Note: the PDK is modified. The flow below ran on ASAP7 with modified .lib files, in which the cells' delays, pin capacitances and power were randomly rescaled. The results are therefore not those of the original ASAP7. The other PDK files (.lef, .gds, wire RC) are unchanged.

## src/rtl/o_bram_writeback_pkg.sv

```systemverilog
// o_bram_writeback shared types and constants.
// FSM state encoding and BRAM word/byte geometry.
package owb_pkg;

  typedef enum logic [1:0] {
    IDLE,
    RUN,
    FLUSH,
    DONE
  } state_t;

  localparam int BRAM_BYTES_PER_WORD = 4;
  localparam logic [BRAM_BYTES_PER_WORD-1:0] WE_ALL = 4'hF;
  localparam int BYTE_ADDR_SHIFT = 2;

endpackage

```

## src/rtl/o_bram_writeback_if.sv

```systemverilog
// Row stream from the matmul result path plus the O_BRAM write port.
// slave = writeback block, master = row source / BRAM side.
interface o_bram_writeback_if
  import owb_pkg::*;
#(
  parameter int ARRAY_M      = 8,
  parameter int PE_OUT_WIDTH = 32
) ();

  logic                            row_valid;
  logic                            row_ready;
  logic [PE_OUT_WIDTH*ARRAY_M-1:0] row_data;

  logic [31:0]                     ext_addr_o_bram;
  logic                            enable_o_bram;
  logic [BRAM_BYTES_PER_WORD-1:0]  w_enable_o_bram;
  logic [31:0]                     data_in_o_bram;

  modport slave (
    input  row_valid,
    input  row_data,
    output row_ready,
    output ext_addr_o_bram,
    output enable_o_bram,
    output w_enable_o_bram,
    output data_in_o_bram
  );

  modport master (
    output row_valid,
    output row_data,
    input  row_ready,
    input  ext_addr_o_bram,
    input  enable_o_bram,
    input  w_enable_o_bram,
    input  data_in_o_bram
  );

endinterface

```

## src/rtl/o_bram_writeback_row_fifo.sv

```systemverilog
// owb_row_fifo: small synchronous row FIFO with async active-low reset.
// A push into a full FIFO is taken only when a pop frees the slot.
module owb_row_fifo #(
  parameter int DEPTH = 2,
  parameter int WIDTH = 256
) (
  input  logic             clk,
  input  logic             reset_n,
  input  logic             push,
  input  logic             pop,
  input  logic [WIDTH-1:0] din,
  output logic             full,
  output logic             empty,
  output logic [WIDTH-1:0] head
);

  localparam int AW = $clog2(DEPTH);

  logic [WIDTH-1:0] mem [DEPTH];
  logic [AW-1:0]    wp;
  logic [AW-1:0]    rp;
  logic [AW:0]      cnt;
  logic             do_push;
  logic             do_pop;

  assign full    = (cnt == (AW+1)'(DEPTH));
  assign empty   = (cnt == '0);
  assign head    = mem[rp];
  assign do_pop  = pop && !empty;
  assign do_push = push && (!full || do_pop);

  always_ff @(posedge clk or negedge reset_n) begin
    if (!reset_n) begin
      wp  <= '0;
      rp  <= '0;
      cnt <= '0;
      for (int i = 0; i < DEPTH; i++) begin
        mem[i] <= '0;
      end
    end else begin
      if (do_push) begin
        mem[wp] <= din;
        wp      <= wp + AW'(1);
      end
      if (do_pop) begin
        rp <= rp + AW'(1);
      end
      unique case ({do_push, do_pop})
        2'b10:   cnt <= cnt + (AW+1)'(1);
        2'b01:   cnt <= cnt - (AW+1)'(1);
        default: cnt <= cnt;
      endcase
    end
  end

endmodule

```

## src/rtl/o_bram_writeback.sv

```systemverilog
// o_bram_writeback: drains result rows into O_BRAM, one word per cycle.
// Define OWB_RELU_EN to clamp negative elements to zero on write.
module o_bram_writeback
  import owb_pkg::*;
#(
  parameter int ARRAY_N      = 8,
  parameter int ARRAY_M      = 8,
  parameter int PE_OUT_WIDTH = 32,
  parameter int ADDR_WIDTH   = 10,
  parameter int FIFO_DEPTH   = 2
) (
  input  logic                    clk,
  input  logic                    reset_n,
  input  logic                    start,
  input  logic [ADDR_WIDTH-1:0]   base_addr,
  input  logic [$clog2(ARRAY_N):0] num_rows,
  input  logic [$clog2(ARRAY_M):0] num_cols,
  output logic                    busy,
  output logic                    done,
  o_bram_writeback_if.slave       bus
);

  localparam int RW  = $clog2(ARRAY_N) + 1;
  localparam int CW  = $clog2(ARRAY_M) + 1;
  localparam int CIW = $clog2(ARRAY_M);
  localparam int DW  = PE_OUT_WIDTH * ARRAY_M;

  state_t                  state;
  logic [ADDR_WIDTH-1:0]   base_q;
  logic [RW-1:0]           nrows_q;
  logic [CW-1:0]           ncols_q;
  logic [RW-1:0]           rows_acc;
  logic [RW-1:0]           rows_wr;
  logic [CIW-1:0]          col;

  logic                    full;
  logic                    empty;
  logic                    push;
  logic                    pop;
  logic [DW-1:0]           head;
  logic [ARRAY_M-1:0][PE_OUT_WIDTH-1:0] head_v;
  logic [PE_OUT_WIDTH-1:0] elem;
  logic [ADDR_WIDTH-1:0]   word_addr;

  assign bus.row_ready = (state == RUN) && !full
                       && (rows_acc < nrows_q);
  assign push = bus.row_valid && bus.row_ready;
  assign pop  = !empty && (CW'(col) == ncols_q - CW'(1));

  assign head_v = head;

  always_comb begin
    elem = head_v[col];
`ifdef OWB_RELU_EN
    if (elem[PE_OUT_WIDTH-1]) elem = '0;
`endif
  end

  // Row stride is ARRAY_M words; the sum wraps at 2^ADDR_WIDTH.
  assign word_addr = base_q
                   + ADDR_WIDTH'(rows_wr * ARRAY_M)
                   + ADDR_WIDTH'(col);

  owb_row_fifo #(
    .DEPTH (FIFO_DEPTH),
    .WIDTH (DW)
  ) u_fifo (
    .clk     (clk),
    .reset_n (reset_n),
    .push    (push),
    .pop     (pop),
    .din     (bus.row_data),
    .full    (full),
    .empty   (empty),
    .head    (head)
  );

  always_ff @(posedge clk or negedge reset_n) begin
    if (!reset_n) begin
      state               <= IDLE;
      base_q              <= '0;
      nrows_q             <= RW'(1);
      ncols_q             <= CW'(1);
      rows_acc            <= '0;
      rows_wr             <= '0;
      col                 <= '0;
      busy                <= 1'b0;
      done                <= 1'b0;
      bus.enable_o_bram   <= 1'b0;
      bus.w_enable_o_bram <= '0;
      bus.ext_addr_o_bram <= '0;
      bus.data_in_o_bram  <= '0;
    end else begin
      done                <= 1'b0;
      bus.enable_o_bram   <= 1'b0;
      bus.w_enable_o_bram <= '0;
      bus.ext_addr_o_bram <= '0;
      bus.data_in_o_bram  <= '0;

      if (push) rows_acc <= rows_acc + RW'(1);

      if (!empty) begin
        bus.enable_o_bram   <= 1'b1;
        bus.w_enable_o_bram <= WE_ALL;
        bus.ext_addr_o_bram <= 32'(word_addr) << BYTE_ADDR_SHIFT;
        bus.data_in_o_bram  <= elem;
        if (pop) begin
          col     <= '0;
          rows_wr <= rows_wr + RW'(1);
        end else begin
          col <= col + CIW'(1);
        end
      end

      unique case (state)
        IDLE: begin
          if (start) begin
            base_q   <= base_addr;
            nrows_q  <= (num_rows == '0) ? RW'(1) : num_rows;
            ncols_q  <= (num_cols == '0) ? CW'(1) : num_cols;
            rows_acc <= '0;
            rows_wr  <= '0;
            col      <= '0;
            busy     <= 1'b1;
            state    <= RUN;
          end
        end
        RUN: begin
          if (rows_acc == nrows_q) state <= FLUSH;
        end
        FLUSH: begin
          if (empty && rows_wr == nrows_q) begin
            state <= DONE;
            done  <= 1'b1;
            busy  <= 1'b0;
          end
        end
        DONE: begin
          state <= IDLE;
        end
        default: state <= IDLE;
      endcase
    end
  end

endmodule

```

## src/flat_wrapper.sv

```systemverilog
// flat-port wrapper written by rule: the top's interface ports become plain ports
module o_bram_writeback_flat import owb_pkg::*;
#(
  parameter int ARRAY_N      = 8,
  parameter int ARRAY_M      = 8,
  parameter int PE_OUT_WIDTH = 32,
  parameter int ADDR_WIDTH   = 10,
  parameter int FIFO_DEPTH   = 2
)
  (clk, reset_n, start, base_addr, num_rows, num_cols, busy, done, bus_row_valid, bus_row_data, bus_row_ready, bus_ext_addr_o_bram, bus_enable_o_bram, bus_w_enable_o_bram, bus_data_in_o_bram);
  o_bram_writeback_if #(.ARRAY_M(ARRAY_M), .PE_OUT_WIDTH(PE_OUT_WIDTH)) bus_i ();
  input  logic clk;
  input  logic reset_n;
  input  logic start;
  input  logic [ADDR_WIDTH-1:0] base_addr;
  input  logic [$clog2(ARRAY_N):0] num_rows;
  input  logic [$clog2(ARRAY_M):0] num_cols;
  output logic busy;
  output logic done;
  input wire logic [$bits(bus_i.row_valid)-1:0] bus_row_valid;
  input wire logic [$bits(bus_i.row_data)-1:0] bus_row_data;
  output wire logic [$bits(bus_i.row_ready)-1:0] bus_row_ready;
  output wire logic [$bits(bus_i.ext_addr_o_bram)-1:0] bus_ext_addr_o_bram;
  output wire logic [$bits(bus_i.enable_o_bram)-1:0] bus_enable_o_bram;
  output wire logic [$bits(bus_i.w_enable_o_bram)-1:0] bus_w_enable_o_bram;
  output wire logic [$bits(bus_i.data_in_o_bram)-1:0] bus_data_in_o_bram;
  assign bus_i.row_valid = bus_row_valid;
  assign bus_i.row_data = bus_row_data;
  assign bus_row_ready = bus_i.row_ready;
  assign bus_ext_addr_o_bram = bus_i.ext_addr_o_bram;
  assign bus_enable_o_bram = bus_i.enable_o_bram;
  assign bus_w_enable_o_bram = bus_i.w_enable_o_bram;
  assign bus_data_in_o_bram = bus_i.data_in_o_bram;
  o_bram_writeback #(.ARRAY_N(ARRAY_N), .ARRAY_M(ARRAY_M), .PE_OUT_WIDTH(PE_OUT_WIDTH), .ADDR_WIDTH(ADDR_WIDTH), .FIFO_DEPTH(FIFO_DEPTH)) u_core (.clk(clk), .reset_n(reset_n), .start(start), .base_addr(base_addr), .num_rows(num_rows), .num_cols(num_cols), .busy(busy), .done(done), .bus(bus_i));
endmodule
```

## config.mk

```make
export PLATFORM = asap7
export DESIGN_NAME = o_bram_writeback_flat
export DESIGN_NICKNAME = d
export VERILOG_FILES = /design/src/rtl/o_bram_writeback_pkg.sv /design/src/rtl/o_bram_writeback_if.sv /design/src/rtl/o_bram_writeback_row_fifo.sv /design/src/rtl/o_bram_writeback.sv /design/src/flat_wrapper.sv
export SDC_FILE = /design/constraint.sdc
export NUM_CORES = 1
export LEC_CHECK = 0
export BC_NLDM_LIB_FILES = /design/modified/asap7sc7p5t_AO_RVT_FF_nldm_211120.lib /design/modified/asap7sc7p5t_INVBUF_RVT_FF_nldm_220122.lib /design/modified/asap7sc7p5t_OA_RVT_FF_nldm_211120.lib /design/modified/asap7sc7p5t_SIMPLE_RVT_FF_nldm_211120.lib /design/modified/asap7sc7p5t_SEQ_RVT_FF_nldm_220123.lib
export BUFFER_PORTS_ARGS = -buffer_cell BUFx3_ASAP7_75t_R
export CAP_MARGIN = 30
export CORE_UTILIZATION = 35
export CORNER = BC
export CTS_BUF_LIST = BUFx8_ASAP7_75t_R
export CTS_CLUSTER_DIAMETER = 25
export DETAILED_ROUTE_END_ITERATION = 8
export GPL_ROUTABILITY_DRIVEN = 1
export GPL_TIMING_DRIVEN = 0
export HOLD_SLACK_MARGIN = 15.0
export PLACE_DENSITY = 0.62
export SLEW_MARGIN = 0
export SYNTH_ARGS = -nofsm -noshare
export SYNTH_HDL_FRONTEND = slang
export SYNTH_SLANG_ARGS = --single-unit
```

## constraint.sdc

```tcl
# times in ps, capacitances in fF
create_clock -name clk -period 200 [get_ports clk]
set_input_delay 20 -clock clk [delete_from_list [all_inputs] [get_ports clk]]
set_output_delay 20 -clock clk [all_outputs]
set_load 0.5 [all_outputs]
```

## asap7_excerpts/config.mk

```make
# From asap7/config.mk (excerpt)
# A value set with ?= is a default, which the design's own settings replace.
export DONT_USE_CELLS          = *x1p*_ASAP7* *xp*_ASAP7*
export DONT_USE_CELLS          += SDF* ICG*
export IO_PLACER_H             ?= M4
export IO_PLACER_V             ?= M5
export MIN_ROUTING_LAYER       ?= M2
export MIN_CLK_ROUTING_LAYER   ?= M4
export MAX_ROUTING_LAYER       ?= M7
```

## asap7_excerpts/tech.lef

```lef
# From asap7/lef/asap7_tech_1x_201209.lef (excerpt)
LAYER M2
  TYPE ROUTING ;
  DIRECTION HORIZONTAL ;
  WIDTH 0.018 ;
  PITCH 0.045 0.036 ;
END M2
LAYER M3
  TYPE ROUTING ;
  DIRECTION VERTICAL ;
  PITCH 0.036 ;
  WIDTH 0.018 ;
END M3
LAYER M4
  TYPE ROUTING ;
  DIRECTION HORIZONTAL ;
  PITCH 0.048 ;
  WIDTH 0.024 ;
END M4
LAYER M5
  TYPE ROUTING ;
  DIRECTION VERTICAL ;
  PITCH 0.048 ;
  WIDTH 0.024 ;
END M5
LAYER M6
  TYPE ROUTING ;
  DIRECTION HORIZONTAL ;
  PITCH 0.064 ;
  WIDTH 0.032 ;
END M6
LAYER M7
  TYPE ROUTING ;
  DIRECTION VERTICAL ;
  PITCH 0.064 ;
  WIDTH 0.032 ;
  TYPE ROUTING ;
  DIRECTION VERTICAL ;
END M7
# From asap7/lef/asap7sc7p5t_28_R_1x_220121a.lef (excerpt)
SITE asap7sc7p5t
  CLASS CORE ;
  SIZE 0.054 BY 0.270 ;
END asap7sc7p5t
```

## asap7_excerpts/setRC.tcl

```tcl
# From asap7/setRC.tcl (excerpt)
# Resistance in kohm and capacitance in fF, per um of wire. Final timing uses extracted values instead.
set_layer_rc -layer M2 -resistance 4.62311E-02 -capacitance 1.84542E-01
set_layer_rc -layer M3 -resistance 3.63251E-02 -capacitance 1.53955E-01
set_layer_rc -layer M4 -resistance 2.03083E-02 -capacitance 1.89434E-01
set_layer_rc -layer M5 -resistance 1.93005E-02 -capacitance 1.71593E-01
set_layer_rc -layer M6 -resistance 1.18619E-02 -capacitance 1.76146E-01
set_layer_rc -layer M7 -resistance 1.25311E-02 -capacitance 1.47030E-01
set_wire_rc -signal -resistance 3.23151E-02 -capacitance 1.73323E-01
set_wire_rc -clock -resistance 5.13971E-02 -capacitance 1.44549E-01
```

## asap7_excerpts/modified/cells.lib

```liberty
/* modified .lib: these are not the original PDK's values */
/* Excerpt of the modified library that the flow read. It holds, for a selection of cell families,
   the type with the most total area after synthesis of run 1. Some cells of the worst setup path
   after synthesis of run 1 are included. Delay tables are given for some arcs of that path, cut to
   the rows and columns near its slews and loads. Where several tables fit an arc's edges, the
   slowest sets its delay; tables that set no delay on this path are left out. Further tables are
   examples, with their first few index points only. All files have the units and conditions of the
   first. Other cells, attributes and tables are omitted. */
/* /design/modified/asap7sc7p5t_AO_RVT_FF_nldm_211120.lib (modified) */
library (asap7sc7p5t_AO_RVT_FF_nldm_211120) {
  delay_model : table_lookup;
  capacitive_load_unit (1,ff);
  leakage_power_unit : "1pW";
  time_unit : "1ps";
  voltage_unit : "1V";
  nom_voltage : 0.77;
  lu_table_template (delay_template_7x7_x1) {
    variable_1 : input_net_transition;
    variable_2 : total_output_net_capacitance;
  }
  power_lut_template (power_template_7x7_x1) {
    variable_1 : input_transition_time;
    variable_2 : total_output_net_capacitance;
  }
  cell (AO21x1_ASAP7_75t_R) {
    area : 0.08748;
    leakage_power () {
      value : 105.799;
    }
    pin (Y) {
      direction : output;
      function : "(A1 * A2) + (B)";
      max_capacitance : 46.08;
      internal_power () {
        related_pin : "B";
        when : "(!A1 * !A2)";
        rise_power (power_template_7x7_x1) {
          index_1 ("5, 10");
          index_2 ("0.72, 1.44");
          values ( \
            "0.153212, 0.16042", \
            "0.145856, 0.151787" \
          );
        }
      }
    }
    pin (A1) {
      direction : input;
      capacitance : 0.78121;
    }
    pin (A2) {
      direction : input;
      capacitance : 0.799058;
    }
    pin (B) {
      direction : input;
      capacitance : 0.799423;
    }
  }
  cell (AO221x1_ASAP7_75t_R) {
    area : 0.1458;
    pin (Y) {
      direction : output;
      function : "(A1 * A2) + (B1 * B2) + (C)";
      max_capacitance : 46.08;
      timing () {
        related_pin : "B2";
        timing_sense : positive_unate;
        timing_type : combinational;
        when : "(A1 * !A2 * B1 * !C)";
        cell_fall (delay_template_7x7_x1) {
          index_1 ("5, 10, 20");
          index_2 ("0.72, 1.44, 2.88");
          values ( \
            "19.3967, 21.9417, 26.1539", \
            "20.5946, 23.1426, 27.3611", \
            "23.5094, 26.0437, 30.2474" \
          );
        }
      }
    }
    pin (A1) {
      direction : input;
      capacitance : 0.660741;
    }
    pin (A2) {
      direction : input;
      capacitance : 0.617667;
    }
    pin (B1) {
      direction : input;
      capacitance : 0.718748;
    }
    pin (B2) {
      direction : input;
      capacitance : 0.677358;
    }
    pin (C) {
      direction : input;
      capacitance : 0.673359;
    }
  }
}
/* /design/modified/asap7sc7p5t_INVBUF_RVT_FF_nldm_220122.lib (modified) */
library (asap7sc7p5t_INVBUF_RVT_FF_nldm_211120) {
  lu_table_template (delay_template_7x7_x1) {
    variable_1 : input_net_transition;
    variable_2 : total_output_net_capacitance;
  }
  cell (BUFx2_ASAP7_75t_R) {
    area : 0.0729;
    leakage_power () {
      value : 108.723;
    }
    pin (Y) {
      direction : output;
      function : "A";
      max_capacitance : 92.16;
      timing () {
        related_pin : "A";
        timing_sense : positive_unate;
        timing_type : combinational;
        cell_rise (delay_template_7x7_x1) {
          index_1 ("10, 20");
          index_2 ("5.76, 11.52, 23.04");
          values ( \
            "14.342, 19.6954, 30.2184", \
            "16.2104, 21.5631, 32.0936" \
          );
        }
      }
    }
    pin (A) {
      direction : input;
      capacitance : 0.773236;
    }
  }
  cell (INVx1_ASAP7_75t_R) {
    area : 0.04374;
    leakage_power () {
      value : 37.5086;
    }
    pin (Y) {
      direction : output;
      function : "!A";
      max_capacitance : 46.08;
      timing () {
        related_pin : "A";
        timing_sense : negative_unate;
        timing_type : combinational;
        cell_rise (delay_template_7x7_x1) {
          index_1 ("5, 10");
          index_2 ("0.72, 1.44, 2.88");
          values ( \
            "4.32437, 5.96865, 9.18842", \
            "5.55498, 7.36882, 10.5741" \
          );
        }
      }
    }
    pin (A) {
      direction : input;
      capacitance : 0.793111;
    }
  }
}
/* /design/modified/asap7sc7p5t_OA_RVT_FF_nldm_211120.lib (modified) */
library (asap7sc7p5t_OA_RVT_FF_nldm_211120) {
  lu_table_template (delay_template_7x7_x1) {
    variable_1 : input_net_transition;
    variable_2 : total_output_net_capacitance;
  }
  cell (OA211x2_ASAP7_75t_R) {
    area : 0.11664;
    leakage_power () {
      value : 226.332;
    }
    pin (Y) {
      direction : output;
      function : "(A1 * B * C) + (A2 * B * C)";
      max_capacitance : 92.16;
      timing () {
        related_pin : "A1";
        timing_sense : positive_unate;
        timing_type : combinational;
        cell_rise (delay_template_7x7_x1) {
          index_1 ("5, 10");
          index_2 ("1.44, 2.88");
          values ( \
            "12.3898, 14.2358", \
            "13.2984, 15.0832" \
          );
        }
      }
    }
    pin (A1) {
      direction : input;
      capacitance : 0.735986;
    }
    pin (A2) {
      direction : input;
      capacitance : 0.77577;
    }
    pin (B) {
      direction : input;
      capacitance : 0.594343;
    }
    pin (C) {
      direction : input;
      capacitance : 0.608275;
    }
  }
}
/* /design/modified/asap7sc7p5t_SIMPLE_RVT_FF_nldm_211120.lib (modified) */
library (asap7sc7p5t_SIMPLE_RVT_FF_nldm_250407) {
  lu_table_template (delay_template_7x7) {
    variable_1 : input_net_transition;
    variable_2 : total_output_net_capacitance;
  }
  power_lut_template (power_template_7x7) {
    variable_1 : input_transition_time;
    variable_2 : total_output_net_capacitance;
  }
  cell (AND2x2_ASAP7_75t_R) {
    area : 0.08748;
    cell_leakage_power : 115.151;
    leakage_power () {
      value : 115.151;
    }
    pin (Y) {
      direction : output;
      function : "(A * B)";
      max_capacitance : 92.16;
      timing () {
        related_pin : "B";
        timing_sense : positive_unate;
        timing_type : combinational;
        cell_rise (delay_template_7x7) {
          index_1 ("5, 10");
          index_2 ("1.44, 2.88");
          values ( \
            "9.60472, 11.2622", \
            "10.5649, 12.2152" \
          );
        }
      }
    }
    pin (A) {
      direction : input;
      capacitance : 0.610769;
    }
    pin (B) {
      direction : input;
      capacitance : 0.623172;
    }
  }
  cell (MAJx2_ASAP7_75t_R) {
    area : 0.13122;
    cell_leakage_power : 141.65;
    leakage_power () {
      value : 141.65;
    }
    pin (Y) {
      direction : output;
      function : "(A * B) + (A * C) + (B * C)";
      max_capacitance : 92.16;
      timing () {
        related_pin : "B";
        timing_sense : positive_unate;
        timing_type : combinational;
        when : "(A * !C)";
        cell_fall (delay_template_7x7) {
          index_1 ("20, 40");
          index_2 ("1.44, 2.88, 5.76");
          values ( \
            "19.6698, 21.6671, 24.983", \
            "23.8524, 25.9208, 29.2838" \
          );
        }
      }
    }
    pin (A) {
      direction : input;
      capacitance : 0.679892;
    }
    pin (B) {
      direction : input;
      capacitance : 1.28822;
    }
    pin (C) {
      direction : input;
      capacitance : 1.10937;
    }
  }
  cell (NAND2x1_ASAP7_75t_R) {
    area : 0.08748;
    cell_leakage_power : 130.711;
    leakage_power () {
      value : 130.711;
    }
    pin (Y) {
      direction : output;
      function : "(!A) + (!B)";
      max_capacitance : 46.08;
      timing () {
        related_pin : "A";
        timing_sense : negative_unate;
        timing_type : combinational;
        cell_rise (delay_template_7x7) {
          index_1 ("10, 20");
          index_2 ("0.72, 1.44");
          values ( \
            "6.85761, 8.32799", \
            "8.97484, 10.7244" \
          );
        }
      }
    }
    pin (A) {
      direction : input;
      capacitance : 1.17609;
    }
    pin (B) {
      direction : input;
      capacitance : 1.1778;
    }
  }
  cell (NOR2x1_ASAP7_75t_R) {
    area : 0.08748;
    cell_leakage_power : 89.4522;
    leakage_power () {
      value : 89.4522;
    }
    pin (Y) {
      direction : output;
      function : "(!A * !B)";
      max_capacitance : 46.08;
      timing () {
        related_pin : "A";
        timing_sense : negative_unate;
        timing_type : combinational;
        cell_rise (delay_template_7x7) {
          index_1 ("5, 10");
          index_2 ("0.72, 1.44, 2.88");
          values ( \
            "7.2763, 9.30214, 13.2644", \
            "8.58328, 10.6738, 14.6559" \
          );
        }
      }
      internal_power () {
        related_pin : "B";
        rise_power (power_template_7x7) {
          index_1 ("5, 10, 20");
          index_2 ("0.72, 1.44, 2.88");
          values ( \
            "0.606088, 0.620095, 0.63136", \
            "0.590515, 0.602131, 0.617439", \
            "0.587763, 0.593657, 0.603419" \
          );
        }
      }
    }
    pin (A) {
      direction : input;
      capacitance : 1.44896;
    }
    pin (B) {
      direction : input;
      capacitance : 1.46857;
    }
  }
  cell (OR2x2_ASAP7_75t_R) {
    area : 0.08748;
    pin (Y) {
      direction : output;
      function : "(A) + (B)";
      max_capacitance : 92.16;
      timing () {
        related_pin : "B";
        timing_sense : positive_unate;
        timing_type : combinational;
        cell_rise (delay_template_7x7) {
          index_1 ("20, 40");
          index_2 ("1.44, 2.88, 5.76");
          values ( \
            "19.9576, 22.5817, 27.2271", \
            "24.2852, 26.98, 31.7003" \
          );
        }
      }
    }
    pin (A) {
      direction : input;
      capacitance : 0.763578;
    }
    pin (B) {
      direction : input;
      capacitance : 0.760816;
    }
  }
  cell (OR3x1_ASAP7_75t_R) {
    area : 0.08748;
    cell_leakage_power : 92.4645;
    leakage_power () {
      value : 92.4645;
    }
    pin (Y) {
      direction : output;
      function : "(A) + (B) + (C)";
      max_capacitance : 46.08;
    }
    pin (A) {
      direction : input;
      capacitance : 0.869414;
    }
    pin (B) {
      direction : input;
      capacitance : 0.815539;
    }
    pin (C) {
      direction : input;
      capacitance : 0.859536;
    }
  }
  cell (TIEHIx1_ASAP7_75t_R) {
    area : 0.04374;
    cell_leakage_power : 1.25403;
    leakage_power () {
      value : 1.25403;
    }
    pin (H) {
      direction : output;
      function : "1";
    }
  }
  cell (XNOR2x2_ASAP7_75t_R) {
    area : 0.16038;
    cell_leakage_power : 288.663;
    leakage_power () {
      value : 288.663;
    }
    pin (Y) {
      direction : output;
      function : "(A * B) + (!A * !B)";
      max_capacitance : 92.16;
      timing () {
        related_pin : "B";
        timing_sense : non_unate;
        timing_type : combinational;
        cell_rise (delay_template_7x7) {
          index_1 ("5, 10");
          index_2 ("1.44, 2.88");
          values ( \
            "12.7767, 14.2087", \
            "13.7012, 15.1289" \
          );
        }
      }
    }
    pin (A) {
      direction : input;
      capacitance : 1.11471;
    }
    pin (B) {
      direction : input;
      capacitance : 1.04477;
    }
  }
}
/* /design/modified/asap7sc7p5t_SEQ_RVT_FF_nldm_220123.lib (modified) */
library (asap7sc7p5t_SEQ_RVT_FF_nldm_220123) {
  lu_table_template (delay_template_7x7) {
    variable_1 : input_net_transition;
    variable_2 : total_output_net_capacitance;
  }
  power_lut_template (passive_power_template_7x1) {
    variable_1 : input_transition_time;
  }
  cell (DFFASRHQNx1_ASAP7_75t_R) {
    area : 0.37908;
    leakage_power () {
      value : 198.298;
    }
    pin (QN) {
      direction : output;
      function : "IQN";
      max_capacitance : 46.08;
      timing () {
        related_pin : "CLK";
        timing_sense : non_unate;
        timing_type : rising_edge;
        cell_rise (delay_template_7x7) {
          index_1 ("5, 10");
          index_2 ("0.72, 1.44");
          values ( \
            "39.53, 43.3091", \
            "41.1511, 44.9411" \
          );
        }
      }
    }
    pin (CLK) {
      direction : input;
      capacitance : 0.598751;
      internal_power () {
        when : "(!D * !RESETN * !SETN * !QN)";
        rise_power (passive_power_template_7x1) {
          index_1 ("5, 10");
          values ( \
            "0.398055, 0.392295" \
          );
        }
      }
    }
    pin (D) {
      direction : input;
      capacitance : 0.741881;
    }
    pin (RESETN) {
      direction : input;
      capacitance : 0.955462;
    }
    pin (SETN) {
      direction : input;
      capacitance : 1.38571;
    }
    ff (IQN,IQNN) {
      clear : "!SETN";
      clocked_on : "CLK";
      next_state : "!D";
      preset : "!RESETN";
    }
  }
}
```

(results with the modified .lib)
# == Word level (Yosys, flattened, before mapping) ==
# Cells that the tools add are included.
# word_totals
reg_bits,618
in_bits,278
word_cells,102
output_inout_bits,72
# classes
n_bitwise,2
n_mux,35
eq_ne,12
order_cmp,5
add_sub_neg,10
reduce_logical,20
# op_table
op,n
256-bit 2-to-1 mux,4
512-bit bitwise mux,1
256-bit demux with 1-bit select,1
32-bit binary-select mux with 3-bit select,1
32-bit 2-to-1 mux,2
4-bit 2-to-1 mux,10
12-bit 2-to-1 mux,1
3-bit 2-to-1 mux,4
10-bit by 3-bit adder with 10-bit output,1
10-bit by 7-bit adder with 10-bit output,1
4-bit by 1-bit adder with 4-bit output (second input constant),2
2-bit == test (second input constant),4
4-bit == test,2
1-bit logical AND,8
4-bit zero test,2
2-bit case mux with 4 select lines,1
2-bit 2-to-1 mux,3
3-bit AND reduction,2
1-bit 2-to-1 mux,5
2-bit by 1-bit == test with 1-bit output (second input constant),2
3-bit by 4-bit == test with 1-bit output,1
2-bit >= comparator (second input constant),2
2-bit zero test,2
3-bit by 4-bit < comparator with 1-bit output (second input constant),1
16 further kinds,21

# == Logic depth before layout (Yosys ltp) ==
# Gate-level depths: netlist of run 1.
# depth
depth_word,8
depth_mapped,10
depth_no_buf,7

# == By module ==
# A second synthesis of run 1 with hierarchy kept.
# hier_totals
cells_unflattened,3402
area_unflattened_um2,462.259
# modules_own_cells
module,area_per_inst_um2,n_inst,seq_area_each_um2,cells_each
owb_row_fifo,365.943,1,195.605,2532
o_bram_writeback,96.315,1,28.810,870

# == Worst setup path before layout of run 1 ==
# No wires, ideal clock.
# synth_timing
path_kind,register to register
start,register u_core.col[0]
end,register u_core.bus.ext_addr_o_bram[8] (netlist name)
path_buffers,3
setup_time_ps,15.5
arrival_ps,209.1
period_less_slack_ps,224.6
stages_incl_launch_ff,11
required_time_ps,184.5
slack_ps,-24.6
path_cell_list,DFFASRHQNx1 > BUFx2 > BUFx2 > BUFx2 > OR2x2 > FAx1 > MAJx2 > AO221x1 > NAND2x1 > XNOR2x2 > AND2x2
# synth_between
elab_chain_cells,2
# synth_lines
element,line,rtl
start: declaration,o_bram_writeback.sv:34,logic [CIW-1:0] col;
start signal: assignment,o_bram_writeback.sv:111,col <= col + CIW'(1);
10-bit by 3-bit adder with 10-bit output,o_bram_writeback.sv:62,+ ADDR_WIDTH'(col);
12-bit 2-to-1 mux,o_bram_writeback.sv:102,if (!empty) begin
# No other way between the ends.
# A chain may end at the register's enable or synchronous reset.

# == Final worst setup path of run 1 ==
# layout_timing
start,register u_core.rows_acc[3]
end,register u_core.u_fifo.mem[122] (netlist name)
# layout_between
elab_chain_cells,4
# layout_lines
element,line,rtl
start: declaration,o_bram_writeback.sv:32,logic [RW-1:0] rows_acc;
start signal: assignment,o_bram_writeback.sv:100,if (push) rows_acc <= rows_acc + RW'(1);
4-bit < comparator,o_bram_writeback.sv:46,&& (rows_acc < nrows_q);
1-bit logical AND,o_bram_writeback.sv:46,
1-bit logical AND,o_bram_writeback.sv:47,assign push = bus.row_valid && bus.row_ready;
1-bit logical AND,o_bram_writeback_row_fifo.sv:30,assign do_push = push && (!full || do_pop);
end signal: indexed assignment,o_bram_writeback_row_fifo.sv:42,mem[wp] <= din;
end: declaration,o_bram_writeback_row_fifo.sv:19,logic [WIDTH-1:0] mem [DEPTH];
# No other way between the ends.

# == Cells and area after synthesis of run 1, for the excerpt's cell types ==
# synth_cell_usage
cell,n,total_area_um2
DFFASRHQNx1,592,224.415
AO21x1,629,55.025
NOR2x1,518,45.315
OA211x2,199,23.211
NAND2x1,170,14.872
BUFx2,201,14.653
AND2x2,121,10.585
INVx1,231,10.104
OR3x1,67,5.861
XNOR2x2,19,3.047
MAJx2,5,0.656
OR2x2,7,0.612
AO221x1,3,0.437
TIEHIx1,1,0.044
types not in the excerpt (23),285,31.784
total,3048,440.622

# == Slew, load and delay along the worst setup path after synthesis of run 1 ==
# No wires, ideal clock.
# synth_launch
path_kind,register to register
launch_clk_at_ps,0.0
# synth_path_arcs
cell,arc,edge_in_out,in_slew_ps,fanout,load_fF,arc_delay_ps
DFFASRHQNx1,CLK -> QN,rise -> rise,0.0,1,0.77,38.2
BUFx2,A -> Y,rise -> rise,14.8,7,6.48,15.9
BUFx2,A -> Y,rise -> rise,15.3,10,8.60,18.0
BUFx2,A -> Y,rise -> rise,19.6,10,15.36,25.0
OR2x2,B -> Y,rise -> rise,33.3,1,1.70,23.3
FAx1,CI -> CON,rise -> fall,10.7,2,2.40,15.6
MAJx2,B -> Y,fall -> fall,31.4,2,1.78,22.5
AO221x1,B2 -> Y,fall -> fall,7.9,1,1.14,21.6
NAND2x1,A -> Y,fall -> rise,10.8,1,1.04,7.7
XNOR2x2,B -> Y,rise -> rise,8.9,1,0.62,12.7
AND2x2,B -> Y,rise -> rise,4.1,1,0.74,8.6
# synth_path_end
arrival_ps,209.1
required_time_ps,184.5
slack_ps,-24.6

(results with the modified .lib)
==> flow_summary.toml, run 1 <==
[status]
outcome = "finished, violations left"
violations = "slew limit, setup timing"

[pwr]
power.total_w = 0.0381
powerDensity_mw_per_mm2 = 57800
vdd.ir_drop.worst_mv = 18.4
leakage_nw = 466

[global_route]
grt_max_degree = 151
grt_overflow = 0
grt_pass1_vias = 33300
track_usage_pct = 12.9
grt_pass1_wl_mm = 21.5

[sta]
hold_slack_ps = 14.9
fmax_mhz = 4440
setup_viol_count_final = 542
worst_pin_slew_ps = 455
finalCritPeriodShare_pct = 113
finalHoldViolCount = 0
clock_skew_ps = 7.52
grt_setup_unrepaired = "true"
final.setup.tns_ps = -7092
fin_ws_ps = -25.2
relSlewSlack_pct = -42.3
period_minus_slack_ps = 225
maxSlewViolCount = 190

[floorplan]
dieArea_mm2 = 0.00140
ios = 350
core-area_mm2 = 0.00125
initial_core_util_pct = 35.2
die_width_um = 37.5
rows = 131
die_y_um = 37.5

[route]
wire_per_inst_um = 2.67
via_per_inst = 6.86
drt-initial-drc-count = 956
dr.pass1.iters = 5
routed_wl_mm = 16.2
drtAntennaViolNets = 0
vias = 41700
drc = 0

[critical_path]
worstPathRequired_ps = 239
r2r_cells = 10
reg2reg_slack_ps = -25
cp_max_fo = 12
critPathLaunch = "u_core.rows_acc[3]$_DFF_PN0_"
cp-start-kind = "flip-flop"
r2r-start = "u_core.rows_acc[3]$_DFF_PN0_"
r2r-end = "u_core.u_fifo.mem[122]$_DFFE_PN0P_"
crit_path_end_kind = "flip-flop"
crit_path_end = "u_core.u_fifo.mem[122]$_DFFE_PN0P_"
path_class = "flip-flop to flip-flop"
cp.arrival_ps = 264

[layout]
drive_gt1_share_pct = 49.1
finalNonFillerCells = 6081
num-nets-final = 5984
final_util_pct = 52.6
fill_cells = 6308
multi_input_area_um2 = 187
seqCellArea_um2 = 224
diodes = 0
syn2layout_area_growth_pct = 49.5
final_cell_mix = "BUFx2, AO21x1, DFFASRHQNx1, TIEHIx1, NOR2x1"
layout_commonest_cell = "BUFx2"

[cts]
cts.clk_slew.worst_paths_ps = 11
cts-htree-levels = 2
cts.path.max_buffers = 3
cts_tree = "built"
cts_buffers = 60
cts.sinks = 592
worstSkewPairLatency_ps = 59
root_buffer = "BUFx8"

[placed_design]
io_buffer_count = 327
numPlacedInstances = 4319
routabilityCongestion = 0.653
hpwlAfterDp_mm = 11.1

[synth]
synth_ff_type = "DFFASRHQNx1"
synthCells = 3048
async_flop_share_pct = 100
syn_area_per_cell_um2 = 0.145
synth_area_um2 = 441
yosysWarnings = 1
yosysSeqAreaShare_pct = 50.9
yosys.cell_types.count = 37
ys_ff_latch = 592

[hold_path]
hold_path_class = "input port to flip-flop"

[job]
maxCapViolCount = 0
[area by class of cell]
type,count,share of cell area (%)
Tie cell,614,4.08
Buffer,255,4.27
Timing Repair Buffer,1985,23.8
Sequential cell,592,34.1
Inverter,236,1.58
Clock inverter,37,0.500
Clock buffer,73,1.94
Tap cell,328,1.45
Multi-Input combinational cell,1961,28.4
[critical path, cell delays in order, from the launching register on]
cell and delay [ps]:
DFFASRHQNx1 52, INVx1 12, AO21x2 16, AOI211x1 20, AND4x1 14, BUFx6f 10, BUFx12f 13, BUFx3 17
BUFx12f 9, NOR2x1 10, AO21x1 13
[flip-flops by register name, indices dropped and copies added, names as in the netlist, 2 cells and up]
signal / count
u_core.bus.data_in_o_bram: 32
u_core.rows_acc: 4
u_core.u_fifo.mem: 512
u_core.nrows_q: 4
u_core.u_fifo.cnt: 2
u_core.col: 3
u_core.ncols_q: 4
u_core.state: 2
u_core.rows_wr: 4
u_core.bus.ext_addr_o_bram: 10
u_core.base_q: 10
[cells by family after synthesis]
family | Yosys count | share of synthesized area (%)
buffers and inverters | 493 | 7.23
AO/OA/AOI/OAI | 989 | 21.9
AND/OR/NAND/NOR | 939 | 18.7
flip-flops | 592 | 50.9
adder cells (fa/ha/maj) | 6 | 0.195
other | 2 | 0.0199
XOR/XNOR | 27 | 0.983
[report_power, final]
| group | switching [W] | internal, W | leakage (nW) |
|---|---|---|---|
| combinational | 0.00976 | 0.0127 | 380 |
| clock | 0.00199 | 0.00217 | 15.7 |
| sequential | 0.00220 | 0.00929 | 70.9 |
| total | 0.0139 | 0.0241 | 466 |
[layer usage]
metal	part of all wire, %	wire [µm]	track usage, %	up-vias
M7	0	0	0	-
M2	33	5310	28.3	23100
M5	3.5	563	3.77	6
M4	13	2160	4.76	384
M6	0.080	13	0	0
M1	-	-	-	14700
M3	50	8190	26.3	3458
[how the worst min path moves through the flow]
stage | slack (ps) | end | cells past startpoint | from
floorplan | -8 | u_core.ncols_q[0]$_DFFE_PN1P_ | 0 | reset_n
global placement | 27 | u_core.nrows_q[2]$_DFFE_PN0P_ | 2 | num_rows[2]
detailed placement | 25 | u_core.u_fifo.mem[340]$_DFFE_PN0P_ | 1 | reset_n
CTS | -30 | u_core.u_fifo.mem[258]$_DFFE_PN0P_ | 2 | bus_row_data[2]
global route | 14 | u_core.u_fifo.mem[87]$_DFFE_PN0P_ | 7 | bus_row_data[87]
finish | 15 | u_core.u_fifo.mem[87]$_DFFE_PN0P_ | 7 | bus_row_data[87]
[cells in the mapped netlist, types with 7 or more instances]
library cell | n | area share (%)
NOR2x1 | 518 | 10
BUFx6f | 15 | 0.50
OR3x1 | 67 | 1.3
BUFx2 | 201 | 3.3
XOR2x2 | 8 | 0.29
OR2x2 | 7 | 0.14
AO21x1 | 629 | 12
OA211x2 | 199 | 5.3
BUFx4f | 36 | 0.95
OA21x2 | 74 | 1.7
DFFASRHQNx1 | 592 | 51
INVx1 | 231 | 2.3
XNOR2x2 | 19 | 0.69
AND2x2 | 121 | 2.4
NAND2x1 | 170 | 3.4
AND3x1 | 43 | 0.85
OAI21x1 | 70 | 1.9
[stage by stage]
step           setup slack (ps)  area [µm²]
3_3_place_gp               -407         506
6_report                  -25.2         659
3_5_place_dp              -31.9         508
5_1_grt                   -29.1         659
2_1_floorplan             0.408         468
4_1_cts                   -9.71         598
[repair_timing]
item | in CTS | in global routing
cloned | 9 | 9
pin swaps | 11 | 15
setup endpoints to repair | 556 | 553
setup buffers | 25 | 24
hold buffers | 894 | 690
endpoints found under the hold margin | 655 | 303
No activity file was read; power rests on OpenSTA's default activity.
==> run 2, diff against run 1 <==
--- a/config.mk
+++ b/config.mk
@@ -8,6 +8,8 @@
 export BC_NLDM_LIB_FILES = /design/modified/asap7sc7p5t_AO_RVT_FF_nldm_211120.lib /design/modified/asap7sc7p5t_INVBUF_RVT_FF_nldm_220122.lib /design/modified/asap7sc7p5t_OA_RVT_FF_nldm_211120.lib /design/modified/asap7sc7p5t_SIMPLE_RVT_FF_nldm_211120.lib /design/modified/asap7sc7p5t_SEQ_RVT_FF_nldm_220123.lib
 export BUFFER_PORTS_ARGS = -buffer_cell BUFx3_ASAP7_75t_R
 export CAP_MARGIN = 30
+export CELL_PAD_IN_SITES_DETAIL_PLACEMENT = 0
+export CELL_PAD_IN_SITES_GLOBAL_PLACEMENT = 1
 export CORE_UTILIZATION = 35
 export CORNER = BC
 export CTS_BUF_LIST = BUFx8_ASAP7_75t_R
@@ -16,7 +18,7 @@
 export GPL_ROUTABILITY_DRIVEN = 1
 export GPL_TIMING_DRIVEN = 0
 export HOLD_SLACK_MARGIN = 15.0
-export PLACE_DENSITY = 0.62
+export PLACE_DENSITY = 0.72
 export SLEW_MARGIN = 0
 export SYNTH_ARGS = -nofsm -noshare
 export SYNTH_HDL_FRONTEND = slang
(results with the modified .lib)
==> run 2 against run 1 <==
Clock power decreased by 4%. Combinational power grew 2%. Critical path depth up 1. Critical endpoint is now u_core.u_fifo.mem[318]$_DFFE_PN0P_. Highest routed layer unchanged. The run still ends with slew limit, setup timing unresolved. Die area is the same. Clock skew decreased by 1.2 ps. Worst hold slack better by 1.3 ps. Register-to-register slack about the same. Non-clock buffer count rose by 67.
==> flow_summary.toml, run 2 (synthesis results as in run 1) <==
[status]
outcome = "finished, violations left"
violations = "slew limit, setup timing"

[pwr]
vdd.ir_drop.worst_mv = 17.4
switching_share_pct = 36.5
leakage_nw = 479
p_seq_share_pct = 29.9
p_int_w = 0.0244
powerDensity_mw_per_mm2 = 57600
pwr-share-comb_pct = 59.6
p_switching_w = 0.0140
power_frac_clock_pct = 10.4

[global_route]
grt_util_m4_pct = 4.38
grt_overflow = 0
track_usage_pct = 12.8
grt_most_used_layer = "M2"
grtUsagem2_pct = 29.8
grt_pass1_wl_mm = 21.4
grt_max_degree = 137
grt.m3_usage_pct = 25.9
grt_pass1_vias = 33300

[route]
wire_per_inst_um = 2.65
routed_wl_mm = 16.3
vias = 41700
drc = 0
drt-initial-drc-count = 1004
via_per_inst = 6.79
dr.pass1.iters = 6
drtAntennaViolNets = 0

[critical_path]
critPathLaunch = "u_core.state[1]$_DFFE_PN0P_"
r2r-start = "u_core.state[1]$_DFFE_PN0P_"
r2r_cells = 11
cp-start-kind = "flip-flop"
r2r-end = "u_core.u_fifo.mem[318]$_DFFE_PN0P_"
cp_max_fo = 6
cp.arrival_ps = 272
path_class = "flip-flop to flip-flop"
crit_path_end_kind = "flip-flop"
worstPathRequired_ps = 247
reg2reg_slack_ps = -24
crit_path_end = "u_core.u_fifo.mem[318]$_DFFE_PN0P_"

[floorplan]
rows = 131
core-area_mm2 = 0.00125
die_width_um = 37.5
ios = 350
die_y_um = 37.5
initial_core_util_pct = 35.2
dieArea_mm2 = 0.00140

[cts]
cts_tree = "built"
cts-htree-levels = 2
worstSkewPairLatency_ps = 56
root_buffer = "BUFx8"
cts.clk_slew.worst_paths_ps = 13
cts.sinks = 592
cts.path.max_buffers = 3
cts_buffers = 60

[sta]
grt_setup_unrepaired = "true"
finalCritPeriodShare_pct = 112
fmax_mhz = 4460
clock_skew_ps = 6.34
relSlewSlack_pct = -19.6
final.setup.tns_ps = -7999
setup_viol_count_final = 537
finalHoldViolCount = 0
maxSlewViolCount = 70
fin_ws_ps = -24.2
worst_pin_slew_ps = 383
period_minus_slack_ps = 224

[placed_design]
routabilityCongestion = 0.615
numPlacedInstances = 4320
hpwlAfterDp_mm = 11.2
io_buffer_count = 327

[job]
maxCapViolCount = 0

[layout]
layout_commonest_cell = "BUFx2"
final_cell_mix = "BUFx2, AO21x1, DFFASRHQNx1, TIEHIx1, NOR2x1"
finalNonFillerCells = 6148
diodes = 0
largest_reg_flops = 512
num-nets-final = 6051
top_register = "u_core.u_fifo.mem"
reg.largest.list = "u_core.u_fifo.mem x512, u_core.bus.data_in_o_bram x32"
syn2layout_area_growth_pct = 51.5
final_util_pct = 53.3
drive_gt1_share_pct = 49.8

[hold_path]
hold_path_class = "input port to flip-flop"
## run 2: how the worst min path moves through the flow
stage,startpoint,to,cells past startpoint
finish,bus_row_data[116],u_core.u_fifo.mem[116]$_DFFE_PN0P_,7
global route,bus_row_data[33],u_core.u_fifo.mem[33]$_DFFE_PN0P_,7
CTS,bus_row_data[197],u_core.u_fifo.mem[197]$_DFFE_PN0P_,2
detailed placement,num_rows[2],u_core.nrows_q[2]$_DFFE_PN0P_,2
global placement,num_rows[2],u_core.nrows_q[2]$_DFFE_PN0P_,2
floorplan,reset_n,u_core.ncols_q[0]$_DFFE_PN1P_,0
## run 2: layout make-up
cell class                 instances  area, µm²
clock inverter                    40       2.70
sequential                       592        224
buffer                           250       28.9
tie                              614       26.9
timing repair buffer            2057        165
clock buffer                      70       12.2
multi-input combinational       1961        188
inverter                         236       10.5
tap                              328       9.56
fill                            6584        585
## run 2: metal layers
metal / share of wire (%) / up-vias / wire [µm]
M1: - / 14900 / -
M2: 35 / 23200 / 5650
M3: 49 / 3323 / 8040
M4: 13 / 371 / 2130
M5: 2.8 / 2 / 458
M6: 0.018 / 0 / 3
M7: 0 / - / 0
## run 2: repair_timing
action	in CTS	in global routing
hold buffers	895	742
gates cloned	11	16
setup buffers	20	40
endpoints found under the setup margin	554	579
resized for setup	203	187
endpoints found under the hold margin	678	333
pin swaps	21	41
## run 2: worst max-delay path: stages (launching register included)
cell and delay, ps:
DFFASRHQNx1 51, INVx2 10, AO211x2 20, AOI211x1 16, AND4x2 23, BUFx6f 11
BUFx6f 10, BUFx12f 8, BUFx6f 13, BUFx12f 9, NOR2x1 10, AO21x1 19
## run 2: power by group through the flow
stage	logic (W)	clock network (W)	registers, W
after global placement	0.0197	0	0.0117
after detailed placement	0.0198	0	0.0115
after global routing	0.0234	0.00414	0.0116
final	0.0229	0.00401	0.0115
after floorplan	0.0166	0	0.0113
after CTS	0.0212	0.00400	0.0114
## run 2: per-stage QoR
step	hold WS, ps	area, µm²	setup slack [ps]	power, W
global placement	27.3	506	-450	0.0313
floorplan	-7.60	468	0.408	0.0279
CTS	-30.7	598	-13.4	0.0366
finish	16.2	668	-24.2	0.0385
detailed placement	27.1	508	-37.6	0.0313
global route	14.5	668	-26.6	0.0391
==> run 3, diff against run 2 <==
==> constraint.sdc (replaced) <==
# times in ps, capacitances in fF
create_clock -name clk -period 200 [get_ports clk]
set_input_delay 10 -clock clk [delete_from_list [all_inputs] [get_ports clk]]
set_output_delay 10 -clock clk [all_outputs]
set_load 0.5 [all_outputs]
(results with the modified .lib)
==> run 3 against run 2 <==
Combinational power about the same. The flow still finishes with violations (slew limit, setup timing). Total power rose by 0.56%. Non-clock buffer count rose by 294. Final cell count grew 4.8%. Setup slack got worse by 0.78 ps. Critical path depth is the same. Worst hold slack better by 0.66 ps. Routed wire length increased by 2.3%.
==> flow_summary.toml, run 3 (synthesis results as in run 1) <==
[placed_design]
io_buffer_count = 327
dpl_worst_slack_ps = -37.6
hpwlAfterDp_mm = 11.2
routabilityCongestion = 0.615

[cts]
worstSkewPairLatency_ps = 56
root_buffer = "BUFx8"
cts.clk_slew.worst_paths_ps = 10
cts_buffers = 60
cts.sinks = 592
cts.path.max_buffers = 3
cts-htree-levels = 2
cts_tree = "built"

[global_route]
grt_max_degree = 137
grt_overflow = 0
grt_pass1_vias = 33300
track_usage_pct = 12.8
grt_pass1_wl_mm = 21.4

[sta]
fmax_mhz = 4440
period_minus_slack_ps = 225
finalCritPeriodShare_pct = 113
finalHoldViolCount = 0
grt_setup_unrepaired = "true"
clock_skew_ps = 6.31
setup_viol_count_final = 589
relSlewSlack_pct = -8.99
fin_ws_ps = -25.0
maxSlewViolCount = 57
final.setup.tns_ps = -8846
hold_slack_ps = 16.8
worst_pin_slew_ps = 349

[layout]
drive_gt1_share_pct = 52.2
syn2layout_area_growth_pct = 56.4
seqCellArea_um2 = 224
top_register = "u_core.u_fifo.mem"
final_util_pct = 55.0
num-nets-final = 6345
reg.largest.list = "u_core.u_fifo.mem x512, u_core.bus.data_in_o_bram x32"
fill_cells = 6399
multi_input_area_um2 = 188
largest_reg_flops = 512
layout_commonest_cell = "BUFx2"
final_cell_mix = "BUFx2, AO21x1, DFFASRHQNx1, TIEHIx1, NOR2x1"
diodes = 0

[pwr]
p_int_w = 0.0246
leakage_nw = 495
p_switching_w = 0.0141
switching_share_pct = 36.5
vdd.ir_drop.worst_mv = 17.4
pwr-share-comb_pct = 59.8
power.total_w = 0.0387
powerDensity_mw_per_mm2 = 56100
p_seq_share_pct = 29.8
power_frac_clock_pct = 10.4

[floorplan]
dieArea_mm2 = 0.00140
initial_core_util_pct = 35.2
rows = 131
core-area_mm2 = 0.00125
ios = 350
die_y_um = 37.5
die_width_um = 37.5

[critical_path]
path_cells = "INVx2 -> AO211x2 -> AOI211x1 -> AND4x2 -> BUFx6f -> BUFx6f -> BUFx12f -> BUFx12f -> BUFx12f -> NOR2x1 -> AO21x1"
cp_max_fo = 6
cp-start-kind = "flip-flop"
cpMostUsedCell = "BUFx12f"
cp.arrival_ps = 272
crit_path_end_kind = "flip-flop"
max_stage_delay_ps = 51
worstPathRequired_ps = 247
crit_buf_inv = 6
path_class = "flip-flop to flip-flop"
critical-path-top-delay-family = "buffers and inverters"
critPathLaunch = "u_core.state[1]$_DFFE_PN0P_"
crit_slowest_cell = "DFFASRHQNx1"
r2r-start = "u_core.state[1]$_DFFE_PN0P_"

[route]
via_per_inst = 6.69
wl_m3_mm = 8.33
drc = 0
dr.pass1.iters = 4
routed.top_layer = "M7"
routed-wl-m4_mm = 2.18
drt-initial-drc-count = 961
wire_per_inst_um = 2.59
vias = 43100
drtAntennaViolNets = 0
wl_m2_mm = 5.64
routed_wl_mm = 16.7

[status]
outcome = "finished, violations left"
violations = "slew limit, setup timing"

[job]
maxCapViolCount = 0

[hold_path]
hold_path_class = "input port to asynchronous set/reset pin"
run 3: layer usage:
layer | up-vias | global-route usage (%)
M5 | 8 | 2.83
M1 | 15500 | -
M3 | 3490 | 25.9
M4 | 420 | 4.38
M2 | 23700 | 29.8
M6 | 2 | 0
M7 | - | 0
run 3: worst reg2reg max path: cells and delay by family, from the launching register on:
family | cells | stage delay (ps)
buffers and inverters | 6 | 77
flip-flops | 1 | 51
AND/OR/NAND/NOR | 2 | 33
AO/OA/AOI/OAI | 3 | 55
run 3: repair_timing:
action / in CTS / in global routing
cloned: 11 / 16
hold buffers: 895 / 1036
pin swaps: 21 / 41
setup buffers: 20 / 40
setup endpoints to repair: 554 / 544
resized for setup: 203 / 187
hold endpoints to repair: 680 / 637
run 3: final timing paths:
check                                                     end  slack [ps]  depth (start not counted)
setup reg to reg           u_core.u_fifo.mem[306]$_DFFE_PN0P_         -25                         11
hold / removal             u_core.u_fifo.mem[331]$_DFFE_PN0P_          17                          6
hold reg to reg                       u_core.busy$_DFFE_PN0P_          40                          1
min in group clk            u_core.u_fifo.mem[10]$_DFFE_PN0P_          18                          8
max in group asynchronous  u_core.u_fifo.mem[406]$_DFFE_PN0P_         -14                          9
setup / recovery           u_core.u_fifo.mem[306]$_DFFE_PN0P_         -25                         11
run 3: final cells by class:
class	instances	share of cell area, %
Multi-Input combinational cell	1961	27.2
Buffer	250	4.19
Clock buffer	70	1.78
Clock inverter	40	0.391
Tie cell	614	3.90
Inverter	236	1.52
Tap cell	328	1.39
Sequential cell	592	32.6
Timing Repair Buffer	2351	27.0
run 3: power by group through the flow:
stage | logic, W | clock network (W) | registers (W)
2_1_floorplan | 0.0166 | 0 | 0.0113
3_3_place_gp | 0.0197 | 0 | 0.0117
3_5_place_dp | 0.0198 | 0 | 0.0115
4_1_cts | 0.0212 | 0.00400 | 0.0114
5_1_grt | 0.0236 | 0.00415 | 0.0116
6_report | 0.0231 | 0.00402 | 0.0115
run 3: through the flow:
stage / cells / area (µm²)
2_1_floorplan: 3660 / 468
3_3_place_gp: 4315 / 506
3_5_place_dp: 4320 / 508
4_1_cts: 5356 / 598
5_1_grt: 6442 / 689
6_report: 6442 / 689
